### config.mk
export PLATFORM = asap7
export DESIGN_NAME = mesm6_intctl
export DESIGN_NICKNAME = d
export VERILOG_FILES = /design/src/rtl/mesm6_intctl.sv
export SDC_FILE = /design/constraint.sdc
export NUM_CORES = 1
export LEC_CHECK = 0
export BUFFER_PORTS_ARGS = -buffer_cell BUFx2_ASAP7_75t_R
export CORE_UTILIZATION = 43
export CORNER = BC
export DETAILED_ROUTE_END_ITERATION = 6
export PLACE_DENSITY_LB_ADDON = 0.15
export SYNTH_ARGS = -nofsm -noshare
export SYNTH_HDL_FRONTEND = slang
export SYNTH_SLANG_ARGS = --single-unit
### constraint.sdc
# times in ps, capacitances in fF
create_clock -name clk -period 260 [get_ports clk]
set_input_delay 39 -clock clk [delete_from_list [all_inputs] [get_ports clk]]
set_output_delay 39 -clock clk [all_outputs]
set_load 5 [all_outputs]
### src/rtl/mesm6_intctl.sv
// mesm6_intctl: priority interrupt controller for the MESM-6 core.
// Rising edges on irq_in become pending bits. Pending bits are masked by
// IEN and GIE, and the lowest-index request goes to the core. The ISR
// register tracks nested service levels: an ack sets ISR and an EOI write
// clears it. Register-mapped on the 48-bit peripheral bus.
module mesm6_intctl #(
  parameter int NIRQ = 8
) (
  input  logic            clk,
  input  logic            reset,
  input  logic [NIRQ-1:0] irq_in,
  output logic            cpu_irq,
  output logic [3:0]      cpu_vec,
  input  logic            cpu_ack,
  input  logic [14:0]     ic_addr,
  input  logic            ic_read,
  input  logic            ic_write,
  output logic [47:0]     ic_rdata,
  input  logic [47:0]     ic_wdata,
  output logic            ic_done
);

  typedef enum logic [2:0] {
    A_PEND = 3'd0,
    A_IEN  = 3'd1,
    A_ISR  = 3'd2,
    A_EOI  = 3'd3,
    A_GIE  = 3'd4,
    A_VEC  = 3'd5
  } reg_addr_e;

  logic [NIRQ-1:0] irq_q, irq_d;
  logic [NIRQ-1:0] pend_q, pend_d;
  logic [NIRQ-1:0] ien_q, ien_d;
  logic [NIRQ-1:0] isr_q, isr_d;
  logic            gie_q, gie_d;
  logic            done_q, done_d;

  logic [NIRQ-1:0] req;
  logic [NIRQ-1:0] rise;
  logic [3:0]      w;      // winning request index
  logic [4:0]      s;      // lowest in-service index, NIRQ when idle
  logic            take;

  // Address bits above [2:0] and the unused write-data bits are ignored.
  logic unused_bits;
  assign unused_bits = ^{ic_addr[14:3], ic_wdata[47:NIRQ]};

  // Priority resolution: pick the winning request and the current service level.
  always_comb begin
    // NOTE: every signal gets a default before any conditional update, so no latches are inferred.
    req  = pend_q & ien_q;
    rise = irq_in & ~irq_q;
    w    = '0;
    s    = 5'(NIRQ);
    for (int i = NIRQ - 1; i >= 0; i--) begin
      if (req[i])   w = 4'(i);
      if (isr_q[i]) s = 5'(i);
    end
    cpu_irq = gie_q & (|req) & ({1'b0, w} < s);
    cpu_vec = cpu_irq ? w : 4'd0;
    take    = cpu_ack & cpu_irq;
  end

  // Next-state logic: bus writes, then ack, then edge capture (the rise wins).
  always_comb begin
    irq_d  = irq_in;
    pend_d = pend_q;
    ien_d  = ien_q;
    isr_d  = isr_q;
    gie_d  = gie_q;
    done_d = ic_read | ic_write;
    if (ic_write) begin
      case (ic_addr[2:0])
        A_PEND: pend_d = pend_q & ~ic_wdata[NIRQ-1:0];
        A_IEN:  ien_d  = ic_wdata[NIRQ-1:0];
        A_EOI: begin
          // The EOI target comes from the ISR value before the edge.
          for (int i = 0; i < NIRQ; i++)
            if (i == int'(s)) isr_d[i] = 1'b0;
        end
        A_GIE:  gie_d  = ic_wdata[0];
        default: ;
      endcase
    end
    // The ack set comes after the EOI clear, so both take effect.
    for (int i = 0; i < NIRQ; i++) begin
      if (take && i == int'(w)) begin
        pend_d[i] = 1'b0;
        isr_d[i]  = 1'b1;
      end
    end
    pend_d = pend_d | rise;
  end

  // Combinational read mux; unmapped bits and addresses read as zero.
  always_comb begin
    ic_rdata = '0;
    case (ic_addr[2:0])
      A_PEND: ic_rdata[NIRQ-1:0] = pend_q;
      A_IEN:  ic_rdata[NIRQ-1:0] = ien_q;
      A_ISR:  ic_rdata[NIRQ-1:0] = isr_q;
      A_GIE:  ic_rdata[0]        = gie_q;
      A_VEC:  ic_rdata           = {cpu_irq, 43'b0, cpu_vec};
      default: ;
    endcase
  end

  // State registers with synchronous active-high reset.
  always_ff @(posedge clk) begin
    // NOTE: non-blocking assignments, so every flop samples the values from before the edge.
    if (reset) begin
      irq_q  <= '0;
      pend_q <= '0;
      ien_q  <= '0;
      isr_q  <= '0;
      gie_q  <= 1'b0;
      done_q <= 1'b0;
    end else begin
      irq_q  <= irq_d;
      pend_q <= pend_d;
      ien_q  <= ien_d;
      isr_q  <= isr_d;
      gie_q  <= gie_d;
      done_q <= done_d;
    end
  end

  assign ic_done = done_q;

endmodule

==> impl_metrics.tcl, run 1 <==
set metrics [dict create \
    overflow 0 \
    finalSetupViolations 8 \
    crit_fanout 4 \
    port_buffers 37 \
    path_class "reg -> out" \
    synth.area.top_cells "DFFHQNx1, BUFx2, AND2x2" \
    post-route-util_pct 53.72 \
    violations "setup timing" \
    num-nets-final 430 \
    yosysTopAreaCellShare_pct 29.21 \
    synth_top_area_cell "DFFHQNx1" \
    ys.flop_type "DFFHQNx1" \
    dr_total_vias 2735 \
    numCtsBuffers 5 \
    rsz0062_at_grt "true" \
    final.setup.tns_ps -297.5 \
    slew_headroom_pct 61.72 \
    drive_gt1_share_pct 41.13 \
    cts_root_buf "BUFx2" \
    hold_path_class "in -> reg" \
    synth_common_cells "BUFx2, DFFHQNx1, AND2x2" \
    drt_iter0_drc 65 \
    cts_sinks 34 \
    num_antenna_cells 0 \
    ys_seq_elements 34 \
    postRouteAntennaNets 0 \
    core-area_sq_um 76.52 \
    cp.required_ps 221 \
    start_kind "flip-flop" \
    max_freq_mhz 3284 \
    die_width_um 10.88 \
    yosysSeqAreaShare_pct 29.21 \
    via_per_inst 6.527 \
    yosys_warnings 1 \
    postSynthCellCount 287 \
    fillers 456 \
    fin_worst_skew_ps 4.075 \
    dieArea_sq_um 118.5 \
    drcViolationCount 0 \
    arrival_ps 266 \
    grt_pass1_vias 2518 \
    ir_drop_v 0.003242 \
    place.detailed.hpwl_um 606.7 \
    cts_tree "done" \
    ios 130 \
    clockBufferDepth 2 \
    clk_latency_ps 40 \
    register_area_sq_um 9.958 \
    grt_start_max_net_pins 27 \
    power_uw 523.7 \
    ys_types 31 \
    rows 32 \
    drt_pre_antenna_iters 2 \
    avgSynthCellArea_sq_um 0.1183 \
    tightest_slew_ps 122.5 \
    cts_hold_buf 0 \
    postSynth.asyncResetShare_pct 0 \
    initial_utilization_pct 44.36 \
    powerDensity_mw_per_mm2 12740 \
    finalHoldViolCount 0 \
    wl_per_cell_um 1.826 \
    clk_pin_slew_worst_paths_ps 29 \
    syn2layout_area_growth_pct 21.09 \
    synth_most_common_cell "BUFx2" \
    drv_slew 0 \
    wirelength_um 765 \
    grt_usage_pct 7.696 \
    h-tree-depth 2 \
    maxCapViolCount 0 \
    setup_ws_ps -44.52 \
    leakagePower_nw 26.85 \
    die_h_um 10.88 \
    status "complete, but fails checks" \
    finalWorstPathRequiredPeriod_ps 304.5 \
    grt_first_pass_wirelength_um 1169 \
    syn_area_sq_um 33.94 \
    fin_crit_sh_pct 117.1 \
    cp-end-kind "output port" \
    multi_input_area_sq_um 19.17 \
    gp_congestion 0.5327 \
]
final cells by class:
class / instances / area share [%]
Multi-Input combinational cell: 180 / 46.65
Sequential cell: 34 / 24.23
Timing Repair Buffer: 76 / 16.00
Tap cell: 64 / 4.541
Tie cell: 40 / 4.257
Clock buffer: 7 / 2.235
Inverter: 17 / 1.809
Clock inverter: 1 / 0.2838
metrics by stage:
stage               setup WS [ps]  std cells  area [sq um]  hold WS [ps]
floorplan                  -3.167        326         35.68         37.29
global placement           0.3317        406         39.09         37.50
detailed placement         0.1383        406         39.09         37.87
CTS                        -41.74        417         40.85         9.373
global route               -50.25        419         41.10         7.444
finish                     -44.52        419         41.10         9.920
path summary, 6_finish.rpt:
kind                        startpoint  slack [ps]  cells past startpoint               endpoint
setup reg to reg  pend_q[2]$_SDFF_PP0_           9                      9  isr_q[4]$_SDFFE_PP0P_
hold reg to reg    irq_q[1]$_SDFF_PP0_          39                      1   pend_q[1]$_SDFF_PP0_
hold / removal               irq_in[6]          10                      2    irq_q[6]$_SDFF_PP0_
setup / recovery  pend_q[2]$_SDFF_PP0_         -45                      8            ic_rdata[1]
cell families after synthesis:
| group | synth area share, % |
|---|---|
| other | 0.1289 |
| xor gates and xnor gates | 0.4725 |
| and+or+nand+nor | 26.37 |
| DFF | 29.21 |
| buffers and inverters | 14.52 |
| AOI/OAI and AO/OA | 29.30 |
flip-flops by register name, indices dropped and copies added (netlist names):
signal / count
ic_done: 1
isr_q: 8
irq_q: 8
gie_q: 1
pend_q: 8
ien_q: 8
cells in the final DEF, fill, tap and decap left out, types with 2 or more instances in the layout:
| master | Yosys | final |
|---|---|---|
| AND2x4 | 1 | 3 |
| NOR2x1 | 8 | 8 |
| OR3x1 | 15 | 15 |
| BUFx3 | 2 | 41 |
| AO32x1 | 11 | 11 |
| TIELOx1 | 1 | 40 |
| AND4x1 | 5 | 5 |
| OAI21x1 | 9 | 9 |
| AOI211x1 | 8 | 8 |
| OA211x2 | 11 | 11 |
| INVx1 | 17 | 17 |
| BUFx2 | 51 | 34 |
| AND3x1 | 5 | 5 |
| DFFHQNx1 | 34 | 31 |
| OR4x1 | 8 | 8 |
| AO21x1 | 19 | 19 |
| OA21x2 | 3 | 3 |
| AND2x2 | 28 | 26 |
| OAI22x1 | 11 | 11 |
| OA22x2 | 5 | 5 |
| NAND2x1 | 20 | 20 |
| OR5x1 | 2 | 2 |
| OR2x2 | 4 | 4 |
| DFFHQNx2 | 0 | 3 |
| BUFx6f | 2 | 6 |
where the power goes:
part	leakage [nW]	internal [mW]	switching (mW)
registers	5.58	0.209	0.0102
clock network	0.859	0.0901	0.0786
logic	20.4	0.0582	0.0774
total	26.9	0.358	0.166
routing by layer:
layer	vias to the layer above	global-route usage (%)	wire [um]
M1	1077	-	-
M2	1423	16.09	282
M3	170	15.82	376
M4	65	2.541	62
M5	0	2.882	42
M6	0	0	0
M7	-	0	0
critical path, cell delays in order (launching register included):
cell,delay [ps]
DFFHQNx1,52
NOR2x1,16
OR4x1,27
OA211x2,28
AO32x1,24
OA211x2,27
AND2x4,17
AO22x2,19
BUFx6f,14
repair_timing:
| action | CTS | global route |
|---|---|---|
| cloned | 0 | 0 |
| setup buffers | 3 | 2 |
| resized for setup | 18 | 3 |
| hold endpoints to repair | 0 | 0 |
| endpoints found under the setup margin | 8 | 8 |
| pin swaps | 6 | 2 |
Note: power is estimated with default switching activity, not from simulation.
==> inputs of run 2 (changes only) <==
HOLD_SLACK_MARGIN = 10.0   (was unset)
==> run 2 against run 1 <==
  * The run still ends with setup timing unresolved
  * First-iteration DRC count fell by 17%
  * Core utilization up 0.76 points
  * Via count rose by 0.15%
  * Hold slack improved by 2.2 ps
  * Maximum frequency about the same
  * Setup slack better by 0.066 ps
  * Clock skew grew 0.19 ps
  * Count of clock-buffer cells in the layout unchanged
  * Flip-flop and latch count unchanged
  * Largest power group unchanged
  * Combinational power about the same
  * Critical endpoint unchanged
==> impl_metrics.tcl, run 2 (synthesis results as in run 1) <==
set metrics [dict create \
    cts_root_buf "BUFx2" \
    ir_drop_v 0.003228 \
    drt_iter0_drc 54 \
    die_h_um 10.88 \
    slew_headroom_pct 61.39 \
    final_cell_mix "BUFx2, BUFx3, TIELOx1" \
    clockBufferDepth 2 \
    arrival_ps 265 \
    rr_endpoint "isr_q[4]$_SDFFE_PP0P_" \
    ff2ff_setup_slack_ps 9 \
    num-nets-final 438 \
    grt_first_pass_wirelength_um 1180 \
    drv_slew 0 \
    numCtsBuffers 5 \
    postRouteAntennaNets 0 \
    hold-path-cell-count 2 \
    fillers 451 \
    dp_slack_ps 0.1383 \
    path_buf_inv 1 \
    power_frac_comb_pct 26.2 \
    crit_path_max_incr_delay_ps 52 \
    drt_pre_antenna_iters 3 \
    wl_m3_um 375 \
    r2r_start "pend_q[6]$_SDFF_PP0_" \
    crit_path_cell_trace "NOR2x1, OR4x1, OA211x2, AO32x1, OA211x2, AND2x4, AO22x2, BUFx6f" \
    dr_total_vias 2739 \
    seqPwrFrac_pct 41.8 \
    drt-m2-wl_um 277 \
    powerDensity_mw_per_mm2 12610 \
    grt_start_max_net_pins 27 \
    via_per_inst 6.415 \
    violations "setup timing" \
    port_buffers 37 \
    die_width_um 10.88 \
    cts_sinks 34 \
    switchingPower_uw 166.1 \
    power_uw 525.7 \
    finalSetupViolations 8 \
    slowest_stage "DFFHQNx1" \
    clk_pin_slew_worst_paths_ps 29 \
    cp.required_ps 221 \
    finalWorstPathRequiredPeriod_ps 304.5 \
    ios 130 \
    dieArea_sq_um 118.5 \
    maxCapViolCount 0 \
    start_kind "flip-flop" \
    crit_fanout 4 \
    finalHoldViolCount 0 \
    place.detailed.hpwl_um 606.7 \
    clk_latency_ps 40 \
    max_freq_mhz 3285 \
    path_class "reg -> out" \
    wl_per_cell_um 1.782 \
    drcViolationCount 0 \
    final.setup.tns_ps -295.2 \
    num_antenna_cells 0 \
    core-area_sq_um 76.52 \
    grt_pass1_vias 2538 \
    final_common_cell "BUFx2" \
    tightest_slew_ps 123.5 \
    fin_worst_skew_ps 4.265 \
    routed-wl-m4_um 66 \
    worstHoldStart "ic_read" \
    crit_family "compound AO/OA/AOI/OAI gates" \
    cts_tree "done" \
    switching_share_pct 31.60 \
    power.internal_uw 359.5 \
    status "complete, but fails checks" \
    cp-end-kind "output port" \
    h-tree-depth 2 \
    grt_usage_pct 7.743 \
    p_clk_share_pct 32.0 \
    initial_utilization_pct 44.36 \
    hold_ws_ps 12.09 \
    dp.cells 406 \
    drive_gt1_share_pct 42.42 \
    syn2layout_area_growth_pct 22.81 \
    wirelength_um 761 \
    hold_path_class "in -> reg" \
    min_to "ic_done$_SDFF_PP0_" \
    crit_top_cell "OA211x2" \
    rsz0062_at_grt "true" \
    fin_crit_sh_pct 117.1 \
    final-instance-count-excl-fill 427 \
    leakagePower_nw 27.20 \
    overflow 0 \
    rows 32 \
    setup_ws_ps -44.45 \
    r2r_cells 9 \
    gp_congestion 0.5327 \
]
run 2: cell types whose count changed in the layout (fill, tap and decap cells not counted):
cell | before | now
BUFx2 | 34 | 42
run 2: layout make-up:
cell class	instances	area [sq um]	area share, %
Clock buffer	7	0.9185	2.204
Timing Repair Buffer	84	7.159	17.17
Tie cell	40	1.750	4.197
Multi-Input combinational cell	180	19.17	46.00
Tap cell	64	1.866	4.477
Sequential cell	34	9.958	23.89
Inverter	17	0.7436	1.784
Clock inverter	1	0.1166	0.2798
run 2: how the worst max path moves through the flow:
stage,from,endpoint,depth (start not counted)
finish,pend_q[2]$_SDFF_PP0_,ic_rdata[1],8
global route,pend_q[2]$_SDFF_PP0_,ic_rdata[1],8
CTS,ien_q[2]$_SDFFE_PP0P_,ic_rdata[1],8
detailed placement,pend_q[7]$_SDFF_PP0_,ic_rdata[1],8
global placement,pend_q[0]$_SDFF_PP0_,ic_rdata[1],8
floorplan,pend_q[2]$_SDFF_PP0_,ic_rdata[1],8
run 2: power by group through the flow:
stage               clock network [mW]  logic, mW  registers [mW]
floorplan                            0      0.107           0.229
global placement                     0      0.129           0.227
detailed placement                   0      0.129           0.227
CTS                              0.170      0.137           0.220
global route                     0.175      0.144           0.220
finish                           0.168      0.138           0.219
run 2: through the flow:
stage | util, % | area (sq um)
floorplan | - | 35.68
detailed placement | 51.09 | 39.09
global placement | 51.09 | 39.09
CTS | 54.15 | 41.44
finish | 54.48 | 41.68
global route | 54.48 | 41.68
run 2: what timing repair did:
item,in CTS,in global routing
endpoints found under the setup margin,8,8
setup buffers,3,2
gates resized for setup,18,3
endpoints found under the hold margin,8,0
hold buffers,8,0
pin swaps,6,2
run 2: per-layer routing:
| metal | global-route usage, % | share of wire [%] | vias up |
|---|---|---|---|
| M1 | - | - | 1093 |
| M2 | 16.24 | 36 | 1414 |
| M3 | 15.97 | 49 | 173 |
| M4 | 2.441 | 8.7 | 59 |
| M5 | 2.882 | 5.4 | 0 |
| M6 | 0 | 0 | 0 |
| M7 | 0 | 0 | - |
==> inputs of run 3 (changes only) <==
SKIP_CTS_REPAIR_TIMING = 1   (was unset)
==> run 3 against run 2 <==
  * The run still ends with setup timing unresolved
  * Design area is 0.70% lower
  * Core utilization is 0.38 points lower
  * Non-clock buffer count is 2 lower
  * Clock power hardly changed
  * Combinational power hardly changed
  * Highest routed layer unchanged
  * Sequential share of layout area is 0.17 points higher
  * First-iteration DRC count is 13% higher
==> impl_metrics.tcl, run 3 (synthesis results as in run 1) <==
set metrics [dict create \
    r2r_cells 9 \
    slowest_stage "DFFHQNx1" \
    grt_first_pass_wirelength_um 1160 \
    path_class "reg -> out" \
    final_cell_mix "BUFx2, TIELOx1, BUFx3" \
    dieArea_sq_um 118.5 \
    initial_utilization_pct 44.36 \
    drv_slew 0 \
    cts_tree "done" \
    numCtsBuffers 5 \
    cts_root_buf "BUFx2" \
    violations "setup timing" \
    finalHoldViolCount 0 \
    num_antenna_cells 0 \
    cp.required_ps 221 \
    crit_path_end "ic_rdata[1]" \
    clk_pin_slew_worst_paths_ps 28 \
    fin_crit_sh_pct 116.4 \
    crit_fanout 4 \
    crit_path_cell_trace "NOR2x1, OR4x1, OA211x2, AO32x1, OA211x2, AND2x4, AO22x2, BUFx6f" \
    path_buf_inv 1 \
    slew_headroom_pct 61.32 \
    drive_gt1_share_pct 42.11 \
    powerDensity_mw_per_mm2 12630 \
    hold_path_class "in -> reg" \
    core-area_sq_um 76.52 \
    tightest_slew_ps 123.8 \
    ir_drop_v 0.003212 \
    crit_top_cell "OA211x2" \
    finalSetupViolations 8 \
    grt_start_max_net_pins 27 \
    finalWorstPathRequiredPeriod_ps 302.7 \
    clockBufferDepth 2 \
    die_width_um 10.88 \
    crit_family "compound AO/OA/AOI/OAI gates" \
    syn2layout_area_growth_pct 21.95 \
    startpoint "ien_q[2]$_SDFFE_PP0P_" \
    drt_iter0_drc 61 \
    r2r_start "pend_q[4]$_SDFF_PP0_" \
    arrival_ps 264 \
    cts_sinks 34 \
    rsz0062_at_grt "true" \
    post-route-util_pct 54.10 \
    cp.depth 8 \
    rr_endpoint "isr_q[1]$_SDFFE_PP0P_" \
    overflow 0 \
    ff2ff_setup_slack_ps 10 \
    final.setup.tns_ps -288.0 \
    drt_pre_antenna_iters 2 \
    setup_ws_ps -42.74 \
    die_h_um 10.88 \
    dp.cells 406 \
    port_buffers 37 \
    final_common_cell "BUFx2" \
    crit_path_max_incr_delay_ps 51 \
    gp_congestion 0.5327 \
    max_freq_mhz 3303 \
    rows 32 \
    maxCapViolCount 0 \
    clk_latency_ps 40 \
    power_uw 522.9 \
    h-tree-depth 2 \
    num-nets-final 436 \
    leakagePower_nw 26.93 \
    wirelength_um 763 \
    placed_area_sq_um 39.09 \
    start_kind "flip-flop" \
    status "complete, but fails checks" \
    dr_total_vias 2739 \
    grt_pass1_vias 2518 \
    place.detailed.hpwl_um 606.7 \
    final_area_sq_um 41.39 \
    hold_ws_ps 12.18 \
    drcViolationCount 0 \
    cp-end-kind "output port" \
    postRouteAntennaNets 0 \
    fin_worst_skew_ps 3.995 \
    final-instance-count-excl-fill 425 \
    dp_slack_ps 0.1383 \
    grt_usage_pct 7.613 \
    via_per_inst 6.445 \
    wl_per_cell_um 1.795 \
    ios 130 \
]
[run 3: metal layers]
layer  vias to the layer above  track usage, %  wire (um)
M1                        1089               -          -
M2                        1427           15.94        280
M3                         164           15.59        377
M4                          59           2.474         62
M5                           0           2.951         41
M6                           0               0          0
M7                           -               0          0
[run 3: worst reg2reg max path: stages (launching register included)]
cell	delay, ps
DFFHQNx1	47
OA22x2	24
AO211x2	28
OR2x2	17
AO32x1	20
BUFx3	14
NOR2x1	8
BUFx3	18
OR5x1	47
OAI21x1	15
[run 3: area by class of cell]
type	count	area [sq um]
repair buffers	82	6.926
tie cells	40	1.750
clock inverters	1	0.1166
inverters	17	0.7436
well taps	64	1.866
clock buffers	7	0.9185
fillers	456	35.12
flip-flops and latches	34	9.958
multi-input cells	180	19.11
[run 3: worst min-delay path by stage]
stage | startpoint | endpoint | slack, ps | depth (start not counted)
after global routing | ic_read | ic_done$_SDFF_PP0_ | 10 | 2
after detailed placement | irq_q[0]$_SDFF_PP0_ | pend_q[0]$_SDFF_PP0_ | 38 | 1
final | ic_read | ic_done$_SDFF_PP0_ | 12 | 2
after floorplan | irq_q[0]$_SDFF_PP0_ | pend_q[0]$_SDFF_PP0_ | 37 | 1
after CTS | irq_in[6] | irq_q[6]$_SDFF_PP0_ | 9 | 2
after global placement | irq_q[3]$_SDFF_PP0_ | pend_q[3]$_SDFF_PP0_ | 37 | 1
[run 3: where the power goes]
| part | switching (mW) | internal (mW) |
|---|---|---|
| Combinational | 0.0769 | 0.0578 |
| Sequential | 0.0105 | 0.209 |
| Clock | 0.0783 | 0.0901 |
